## config.mk

```make
export PLATFORM = ihp-sg13g2
export DESIGN_NAME = theremin_reg_bank
export DESIGN_NICKNAME = d
export VERILOG_FILES = /design/src/rtl/theremin_regs_pkg.sv /design/src/rtl/theremin_sample_fifo.sv /design/src/rtl/theremin_reg_bank.sv
export SDC_FILE = /design/constraint.sdc
export NUM_CORES = 1
export LEC_CHECK = 0
export ABC_AREA = 1
export BUFFER_PORTS_ARGS = -buffer_cell sg13g2_buf_1
export CAP_MARGIN = 25
export CORE_MARGIN = 24
export CORE_UTILIZATION = 55
export DETAILED_ROUTE_END_ITERATION = 10
export GPL_ROUTABILITY_DRIVEN = 0
export PLACE_DENSITY = 0.76
export RECOVER_POWER = 25
export SKIP_CTS_REPAIR_TIMING = 1
export SLEW_MARGIN = 20
export SYNTH_ARGS = -nofsm -noshare
export SYNTH_HDL_FRONTEND = slang
export SYNTH_SLANG_ARGS = --single-unit
```

## constraint.sdc

```tcl
create_clock -name S_AXI_ACLK -period 2 [get_ports S_AXI_ACLK]
set_clock_uncertainty 0.1 [all_clocks]
set_input_delay 0.1 -clock S_AXI_ACLK [delete_from_list [all_inputs] [get_ports S_AXI_ACLK]]
set_output_delay 0.1 -clock S_AXI_ACLK [all_outputs]
set_load 0.01 [all_outputs]
```

## src/rtl/theremin_regs_pkg.sv

```systemverilog
// Shared definitions for the theremin register bank: address map, bit indices, ID, CTRL layout.
// The SAMPLE_CNT register is built only when THEREMIN_REG_SAMPLE_CNT_EN is defined.
package theremin_regs_pkg;

  localparam int ADDR_CTRL       = 0;
  localparam int ADDR_STATUS     = 1;
  localparam int ADDR_IRQ_STATUS = 2;
  localparam int ADDR_FIFO_DATA  = 3;
  localparam int ADDR_THRESHOLD  = 4;
  localparam int ADDR_SAMPLE_CNT = 5;
  localparam int ADDR_ID         = 7;

  localparam int CTRL_ENABLE = 0;
  localparam int CTRL_IRQ_EN = 1;
  localparam int CTRL_FLUSH  = 2;

  localparam int IRQ_THRESH   = 0;
  localparam int IRQ_OVERFLOW = 1;

  localparam logic [31:0] THEREMIN_REGS_ID = 32'h54524D31;

  typedef struct packed {
    logic [28:0] user;
    logic        flush;
    logic        irq_en;
    logic        enable;
  } ctrl_t;

  function automatic logic [31:0] status_word(
    input logic [8:0] level,
    input logic       empty,
    input logic       full
  );
    return {14'd0, full, empty, 7'd0, level};
  endfunction

endpackage

```

## src/rtl/theremin_sample_fifo.sv

```systemverilog
// Synchronous sample FIFO with flush; head word is presented combinationally.
// Power-of-two DEPTH lets the pointers wrap naturally.
module theremin_sample_fifo #(
  parameter int DEPTH = 16,
  parameter int W     = 32
) (
  input  logic         clk,
  input  logic         rst_n,
  input  logic         push,
  input  logic         pop,
  input  logic         flush,
  input  logic [W-1:0] wdata,
  output logic [W-1:0] rdata,
  output logic [8:0]   level,
  output logic         empty,
  output logic         full
);
  localparam int PW = (DEPTH > 1) ? $clog2(DEPTH) : 1;
  localparam int LW = PW + 1;

  logic [W-1:0]  mem_q [DEPTH];
  logic [PW-1:0] wr_ptr_q, wr_ptr_d;
  logic [PW-1:0] rd_ptr_q, rd_ptr_d;
  logic [LW-1:0] level_q, level_d;
  logic          do_push, do_pop;

  assign empty   = (level_q == '0);
  assign full    = (level_q == LW'(DEPTH));
  assign level   = 9'(level_q);
  assign rdata   = mem_q[rd_ptr_q];
  assign do_pop  = pop && !empty;
  assign do_push = push && (!full || do_pop);

  always_comb begin
    wr_ptr_d = wr_ptr_q;
    rd_ptr_d = rd_ptr_q;
    level_d  = level_q;
    if (flush) begin
      wr_ptr_d = '0;
      rd_ptr_d = '0;
      level_d  = '0;
    end else begin
      if (do_push) wr_ptr_d = wr_ptr_q + 1'b1;
      if (do_pop)  rd_ptr_d = rd_ptr_q + 1'b1;
      level_d = level_q + LW'(do_push) - LW'(do_pop);
    end
  end

  always_ff @(posedge clk or negedge rst_n) begin
    if (!rst_n) begin
      wr_ptr_q <= '0;
      rd_ptr_q <= '0;
      level_q  <= '0;
    end else begin
      wr_ptr_q <= wr_ptr_d;
      rd_ptr_q <= rd_ptr_d;
      level_q  <= level_d;
    end
  end

  // Storage is not reset; contents are meaningless after reset anyway.
  always_ff @(posedge clk) begin
    if (do_push && !flush) mem_q[wr_ptr_q] <= wdata;
  end

endmodule

```

## src/rtl/theremin_reg_bank.sv

```systemverilog
// Register bank behind the AXI4-Lite slave: CTRL/IRQ/STATUS registers and sample FIFO.
// SAMPLE_CNT exists only when THEREMIN_REG_SAMPLE_CNT_EN is defined.
module theremin_reg_bank
  import theremin_regs_pkg::*;
#(
  parameter int C_S_AXI_DATA_WIDTH = 32,
  parameter int REG_ADDR_WIDTH     = 4,
  parameter int FIFO_DEPTH         = 16
) (
  input  logic                          S_AXI_ACLK,
  input  logic                          S_AXI_ARESETN,
  input  logic                          REG_WREN,
  input  logic [REG_ADDR_WIDTH-1:0]     REG_WR_ADDR,
  input  logic [C_S_AXI_DATA_WIDTH-1:0] REG_WR_DATA,
  input  logic                          REG_RDEN,
  input  logic [REG_ADDR_WIDTH-1:0]     REG_RD_ADDR,
  output logic [C_S_AXI_DATA_WIDTH-1:0] REG_RD_DATA,
  input  logic                          SAMPLE_VALID,
  input  logic [C_S_AXI_DATA_WIDTH-1:0] SAMPLE_DATA,
  output logic [C_S_AXI_DATA_WIDTH-1:0] CTRL_OUT,
  output logic                          IRQ
);
  ctrl_t       ctrl_q, ctrl_d;
  logic [8:0]  thresh_q, thresh_d;
  logic [1:0]  irq_st_q, irq_st_d;
  logic        irq_q, irq_d;
  logic [31:0] rd_data_q, rd_data_d;
  logic [31:0] sample_cnt;

  logic [7:0]  wr_sel, rd_sel;
  logic        flush, pop_req, push_ok, ovf_set, thr_set;
  logic [31:0] head;
  logic [8:0]  level;
  logic        empty, full;

  assign wr_sel = ((REG_WR_ADDR >> 3) == '0 && REG_WREN) ?
                  (8'd1 << REG_WR_ADDR[2:0]) : 8'd0;
  assign rd_sel = ((REG_RD_ADDR >> 3) == '0 && REG_RDEN) ?
                  (8'd1 << REG_RD_ADDR[2:0]) : 8'd0;

  assign flush   = wr_sel[ADDR_CTRL] && REG_WR_DATA[CTRL_FLUSH];
  assign pop_req = rd_sel[ADDR_FIFO_DATA];
  // A push into a full FIFO still fits when the same cycle pops the head.
  assign push_ok = SAMPLE_VALID && ctrl_q.enable && !flush &&
                   (!full || (pop_req && !empty));
  assign ovf_set = SAMPLE_VALID && ctrl_q.enable && full &&
                   !(pop_req && !empty);
  assign thr_set = (thresh_q != '0) && (level >= thresh_q);

  theremin_sample_fifo #(
    .DEPTH (FIFO_DEPTH),
    .W     (32)
  ) u_fifo (
    .clk   (S_AXI_ACLK),
    .rst_n (S_AXI_ARESETN),
    .push  (push_ok),
    .pop   (pop_req),
    .flush (flush),
    .wdata (SAMPLE_DATA),
    .rdata (head),
    .level (level),
    .empty (empty),
    .full  (full)
  );

`ifdef THEREMIN_REG_SAMPLE_CNT_EN
  logic [31:0] cnt_q, cnt_d;

  assign cnt_d      = cnt_q + 32'(push_ok);
  assign sample_cnt = cnt_q;

  always_ff @(posedge S_AXI_ACLK or negedge S_AXI_ARESETN) begin
    if (!S_AXI_ARESETN) cnt_q <= '0;
    else                cnt_q <= cnt_d;
  end
`else
  assign sample_cnt = '0;
`endif

  always_comb begin
    ctrl_d   = ctrl_q;
    thresh_d = thresh_q;
    if (wr_sel[ADDR_CTRL])      ctrl_d   = ctrl_t'(REG_WR_DATA);
    if (wr_sel[ADDR_THRESHOLD]) thresh_d = REG_WR_DATA[8:0];
    ctrl_d.flush = 1'b0;
    // Set beats a simultaneous write-one-to-clear.
    irq_st_d = irq_st_q;
    if (wr_sel[ADDR_IRQ_STATUS]) irq_st_d = irq_st_q & ~REG_WR_DATA[1:0];
    if (thr_set) irq_st_d[IRQ_THRESH]   = 1'b1;
    if (ovf_set) irq_st_d[IRQ_OVERFLOW] = 1'b1;
    irq_d = ctrl_q.irq_en && (irq_st_q != '0);
  end

  always_comb begin
    rd_data_d = rd_data_q;
    if (REG_RDEN) begin
      unique case (1'b1)
        rd_sel[ADDR_CTRL]:       rd_data_d = ctrl_q;
        rd_sel[ADDR_STATUS]:     rd_data_d = status_word(level, empty, full);
        rd_sel[ADDR_IRQ_STATUS]: rd_data_d = {30'd0, irq_st_q};
        rd_sel[ADDR_FIFO_DATA]:  rd_data_d = empty ? 32'd0 : head;
        rd_sel[ADDR_THRESHOLD]:  rd_data_d = {23'd0, thresh_q};
        rd_sel[ADDR_SAMPLE_CNT]: rd_data_d = sample_cnt;
        rd_sel[ADDR_ID]:         rd_data_d = THEREMIN_REGS_ID;
        default:                 rd_data_d = '0;
      endcase
    end
  end

  always_ff @(posedge S_AXI_ACLK or negedge S_AXI_ARESETN) begin
    if (!S_AXI_ARESETN) begin
      ctrl_q    <= '0;
      thresh_q  <= '0;
      irq_st_q  <= '0;
      irq_q     <= 1'b0;
      rd_data_q <= '0;
    end else begin
      ctrl_q    <= ctrl_d;
      thresh_q  <= thresh_d;
      irq_st_q  <= irq_st_d;
      irq_q     <= irq_d;
      rd_data_q <= rd_data_d;
    end
  end

  assign REG_RD_DATA = rd_data_q;
  assign CTRL_OUT    = ctrl_q;
  assign IRQ         = irq_q;

endmodule
```

After elaboration in Yosys (flattened, before gate mapping)

Memory sizes are Yosys's and may differ from the RTL's.
Index checks and enable logic that the tools add are counted.

Add/sub/neg operators: 4
$lt $le $gt $ge: 1
Eq/ne operators: 1
Shift-type cells: 2
Multiplexer cells: 14
Bitwise gates (word level): 2
Reduce and logical (&&, ||, !) cells: 27

Operators by type and width:

| operator            | number |
|---|---|
| $pmux 32 s6         | 1 |
| $mux 32             | 1 |
| $mux 4              | 4 |
| $logic_and 1x1->1   | 13 |
| $mux 5              | 2 |
| $reduce_bool 2->1   | 5 |
| $ge 5x9->1          | 1 |
| $reduce_bool 9->1   | 1 |
| $add 4x1->4 const B | 2 |
| $logic_not 4->1     | 2 |
| $mux 8              | 1 |
| $shl 1x3->8 const A | 1 |
| $add 5x1->5         | 1 |
| $eq 5x5->1 const B  | 1 |
| $logic_not 5->1     | 1 |
| $shl 1x3->5 const A | 1 |
| $sub 5x1->5         | 1 |
| $logic_not 1->1     | 4 |
| $mux 1              | 4 |
| $and 2x2->2         | 1 |
| $mux 2              | 1 |
| $not 2->2           | 1 |
| $logic_or 1x1->1    | 1 |

Register bits after elaboration: 88
RAM bits: 512
Input port bits: 77
Output and inout port bits: 65
Word-level logic and storage cells: 63
Memories: 1

Memories:

| memory       | depth | bits a word | read ports | clocked after Yosys merged registers in | wr ports | RTL line                   | source |
|---|---|---|---|---|---|---|---|
| u_fifo.mem_q | 16    | 32          | 1          | 0                                       | 1        | theremin_sample_fifo.sv:21 | `logic [W-1:0] mem_q [DEPTH];` |

Logic depth before layout (Yosys ltp)

Word-level depth: 11
Mapped depth: 14
Depth with buffers taken out: 13

Modules after synthesis

A second synthesis with hierarchy kept.

Cells, all modules: 3068
Area total of the unflattened synthesis: 54356.8 um^2

Modules (own cells, without submodules):

| module               | times used | cells each | area an instance (um^2) | seq. area each (um^2) |
|---|---|---|---|---|
| theremin_sample_fifo | 1          | 2717       | 48096.1                 | 25719.1 |
| theremin_reg_bank    | 1          | 351        | 6260.7                  | 3674.2 |

Worst setup path after synthesis

OpenSTA, ideal clock, no wires.

Path kind: register -> register
From: register u_fifo.level_q[1]
To: memory u_fifo.mem_q[1][0]
Setup time: 128 ps
Arrival time: 1157 ps
Data required time: 1772 ps
Path slack: 615 ps
Cell stages (with the launch flop): 12
Buffers on the path: 3
Period minus slack after synthesis: 1385 ps
Path through: dfrbpq_1 > buf_2 > inv_1 > nand4_1 > nor2_2 > nor3_2 > inv_4 > nor3_2 > nand2_2 > buf_8 > buf_8 > o21ai_1

Word-level cells in the longest chain between the ends: 9
Elaborated cells on any way between the ends: 11
Classes of those cells: eq/ne (1); mux (2); reduce/logical (8)

RTL lines:

| element                          | RTL line                                            | source |
|---|---|---|
| start: declaration               | theremin_sample_fifo.sv:24                          | `logic [LW-1:0] level_q, level_d;` |
| start signal: assignment         | theremin_sample_fifo.sv:57                          | `level_q <= level_d;` |
| $logic_not 5->1                  | theremin_sample_fifo.sv:27                          | `assign empty = (level_q == '0);` |
| $logic_not 1->1                  | theremin_sample_fifo.sv:31, theremin_reg_bank.sv:45 |  |
| $logic_and 1x1->1                | theremin_sample_fifo.sv:31, theremin_reg_bank.sv:45 |  |
| $logic_or 1x1->1 (*)             | theremin_sample_fifo.sv:32, theremin_reg_bank.sv:45 |  |
| $logic_and 1x1->1                | theremin_reg_bank.sv:44                             | `assign push_ok = SAMPLE_VALID && ctrl_q.enable && !flush &&` |
| $logic_and 1x1->1 (*)            | theremin_sample_fifo.sv:32                          | `assign do_push = push && (!full \|\| do_pop);` |
| $logic_and 1x1->1 (*)            | theremin_sample_fifo.sv:63                          | `if (do_push && !flush) mem_q[wr_ptr_q] <= wdata;` |
| $mux 1 (*)                       | theremin_sample_fifo.sv:63                          |  |
| $mux 1 (not written as such) (*) | theremin_sample_fifo.sv:63                          |  |
| end: declaration                 | theremin_sample_fifo.sv:21                          |  |

Mark *: on every way between the ends. The rest lies on a longest branch, timed or not.

Final worst setup path

From: register u_fifo.rd_ptr_q[1]
To: register rd_data_q[9] (netlist: REG_RD_DATA[9])

Word-level cells in the longest chain between the ends: 3

RTL lines:

| element                  | RTL line                   | source |
|---|---|---|
| start: declaration       | theremin_sample_fifo.sv:23 | `logic [PW-1:0] rd_ptr_q, rd_ptr_d;` |
| start signal: assignment | theremin_sample_fifo.sv:56 | `rd_ptr_q <= rd_ptr_d;` |
| $mem_v2 16x32            | --                         |  |
| $mux 32                  | theremin_reg_bank.sv:101   | `rd_sel[ADDR_FIFO_DATA]: rd_data_d = empty ? 32'd0 : head;` |
| $pmux 32 s6              | theremin_reg_bank.sv:97    | `unique case (1'b1)` |
| end signal: assignment   | theremin_reg_bank.sv:122   | `rd_data_q <= rd_data_d;` |
| end: declaration         | theremin_reg_bank.sv:27    | `logic [31:0] rd_data_q, rd_data_d;` |

Every way passes these cells.
A chain may end at the register's enable or synchronous reset.

==> metrics <==
LEAKAGE=2.34 uW; ys flop type=sg13g2_dfrbpq_1; final setup violating endpoints=0; maximum vdd ir drop=21.1 mV; cell area after synthesis=52100 um2; core outline area=93000 um2; failing checks=fanout limit; Hold WC Path Type=in2reg; Simple-Gate Fraction of Synth Area=0.203; endpoints failing hold=0; upper clock frequency limit=527 MHz; worst path required time=2.10 ns; antenna violations before repair=0; drt first pass iters=5; fill count=around 4400; area of the die=between 100000 and 150000 um2; outcome=complete, but fails checks; Starting DRT DRC Count=1443; setup repair after global routing missed its margin=no; Setup crit start kind=register; Sequential Power Share=0.561; relative slew slack=0.850; number of top-level pins=between 100 and 150; fraction of power consumed by combinational cells=0.173; average cell area after synthesis=17.0 um2; buffer depth of the longest clock path=3; accumulated negative setup slack=0 ns; number of global-route vias before repair=23400; internal power=31200 uW; cell count after placement=3893; latest clock arrival within the worst-skew pair=0.33 ns; clock buffer count from CTS=92; Initial Utilization=0.560; NetSw=8880 uW; Worst Path Max Fanout=8; area of the multi-input gates=~18000 um2; Clock Pin Slew Worst Setup and Hold Paths=0.02 ns; largest net degree at the start of global routing=17; layout overhead on the synthesized area=19.6%; antenna-violating nets left=0; largest family of logic cells by synthesized area=simple AND/OR/NAND/NOR gates; standard-cell rows=80; share of the clock period used by the worst path=0.949; height of the die=around 360 um; H-Tree Level Count=4; Clock Power Share=0.266; post-synthesis xor/xnor area fraction=0.000836; multiplexer share of the synthesized area=0.00801; number of sinks handled by clock tree synthesis=600; die width=356 um; footprint of the flip-flops and latches=29400 um2; min cycle time layout=1.90 ns; layout cell share with drive strength beyond 1=0.0584; Sw Ratio=0.222; part of the Yosys area used for sequential elements=0.564; Total Routing Usage GR=0.111; master cell of the clock root buffer=sg13g2_buf_16; number of remaining DRC errors=0; Worst EP arrival=~2.0 ns; compound-gate portion of the synthesized area=0.142; unique cell type count in the Yosys netlist=33; Worst Max-Slew Pin Slew=0.376 ns; routed length per instance=27.8 um; antenna fix cells=0; detailed-placement wirelength estimate=approximately 84000 um; number of max-capacitance violations reported=0; max-fanout violation count=1; number of vias after detailed routing=24300; number of tapcells=0; final cell count without fillers=between 4000 and 5000; aggregate routed wire length=113000 um; via density per instance=roughly 6.0; count of state elements after synthesis=600; count of synthesis-stage warnings from yosys=1; PortBufs=140; crit path kind=reg2reg; power per cell area=643 nW/um2; # nets final=4130; first-pass GRT wire length=167000 um; overall overflow remaining after global route=0; Slew Limit Fails=0; critical path capture point type=register; number of instances in the synthesized netlist=3056; clock tree from TritonCTS=done
-- critical path, stage by stage, from the launching register on --
cell and delay (ns):
sg13g2_dfrbpq_1 0.21, sg13g2_inv_1 0.16, sg13g2_nor2_1 0.12, sg13g2_buf_2 0.20
sg13g2_buf_1 0.19, sg13g2_a22oi_1 0.13, sg13g2_a21oi_1 0.09, sg13g2_nor3_1 0.05
sg13g2_nor3_1 0.28, sg13g2_buf_1 0.16, sg13g2_nand3b_1 0.08
-- cells in the mapped netlist (3+ instances only) --
master             n  area [um2]
sg13g2_nand3b_1   25         318
sg13g2_inv_1      80         435
sg13g2_nand3_1   226        2050
sg13g2_nand2_2    16         174
sg13g2_mux2_1     23         417
sg13g2_nor2_1     31         225
sg13g2_nand4_1    10         109
sg13g2_nor3_2      5        81.6
sg13g2_a21oi_1   151        1370
sg13g2_buf_1     148        1070
sg13g2_or3_1       4        50.8
sg13g2_nor2_2      4        43.5
sg13g2_nor2b_1     7        63.5
sg13g2_a21o_1      3        38.1
sg13g2_buf_8     112        2640
sg13g2_dfrbpq_1  600       29400
sg13g2_a22oi_1    70         759
sg13g2_buf_2       9        81.6
sg13g2_nor3_1     39         354
sg13g2_a221oi_1    9         131
sg13g2_nand2_1   674        4890
sg13g2_nand2b_1  235        2130
sg13g2_o21ai_1   561        5090
-- power by group through the flow --
stage	clock network, uW	registers, uW	logic, uW
after floorplan	0	22100	5000
after global placement	0	22500	6450
after detailed placement	0	22600	6650
after CTS	10600	22500	6740
after global routing	11100	22700	7740
final	10600	22500	6930
-- sequential cells by signal, indices dropped and copies added (netlist names) --
register / count
irq_st_q: 2
CTRL_OUT: 31
u_fifo.rd_ptr_q: 4
thresh_q: 9
u_fifo.wr_ptr_q: 4
IRQ: 1
u_fifo.level_q: 5
u_fifo.mem_q: 512
REG_RD_DATA: 32
-- layout by cell type, fill, tap and decap left out, types with 70 or more instances in the layout --
cell type	count
sg13g2_buf_1	486
sg13g2_buf_16	97
sg13g2_nand3_1	226
sg13g2_tiehi	512
sg13g2_dfrbpq_1	600
sg13g2_nand2_1	674
sg13g2_a21oi_1	151
sg13g2_a22oi_1	70
sg13g2_o21ai_1	561
sg13g2_nand2b_1	235
sg13g2_inv_1	80
-- through the flow --
stage	setup WS [ns]	utilization	power (uW)	area, um2	hold slack, ns
finish	0.103	0.670	40100	62300	0.0191
global placement	0.0503	0.611	29000	56800	0.174
CTS	-0.0208	0.658	39800	61200	-0.211
detailed placement	0.0171	0.611	29200	56800	0.179
floorplan	0.615	-	27100	55800	0.0970
global route	0.00265	0.670	41500	62300	0.0246
-- final timing paths --
| path | startpoint | to | slack (ns) | cells after the start |
|---|---|---|---|---|
| max | u_fifo.rd_ptr_q[1] | REG_RD_DATA[9] | 0.10 | 10 |
| min | SAMPLE_DATA[5] | u_fifo.mem_q[5][5] | 0.02 | 3 |
| max reg2reg | u_fifo.rd_ptr_q[1] | REG_RD_DATA[9] | 0.10 | 10 |
| min reg2reg | u_fifo.mem_q[12][17] | u_fifo.mem_q[12][17] | 0.18 | 2 |
| max in group asynchronous | S_AXI_ARESETN | REG_RD_DATA[24] | 0.87 | 4 |
| min in group asynchronous | S_AXI_ARESETN | CTRL_OUT[16] | 0.35 | 2 |
-- per-layer routing --
metal   vias to the layer above  wire length (um)  share of wire  GRT usage
Metal1                    12200                 -              -          -
Metal2                    11200             58900           0.52      0.278
Metal3                      853             47000           0.42      0.172
Metal4                        2              6940          0.061    0.00698
Metal5                        -                24        0.00021          0
-- layout make-up --
type	instances	share of cell area
inverters	82	0.00734
tie cells	513	0.0598
clock buffers	97	0.0706
repair buffers	662	0.0949
flip-flops and latches	600	0.472
multi-input cells	2102	0.296
-- logic make-up (layout without fill, tap and decap cells) --
group | count (synthesis) | count (layout)
AO/OA/AOI/OAI | 794 | 794
XOR/XNOR | 3 | 3
buffers and inverters | 352 | 841
flip-flops | 600 | 600
multiplexers | 23 | 23
other | 2 | 513
AND/OR/NAND/NOR | 1282 | 1282
(Power assumes the default switching activity.)
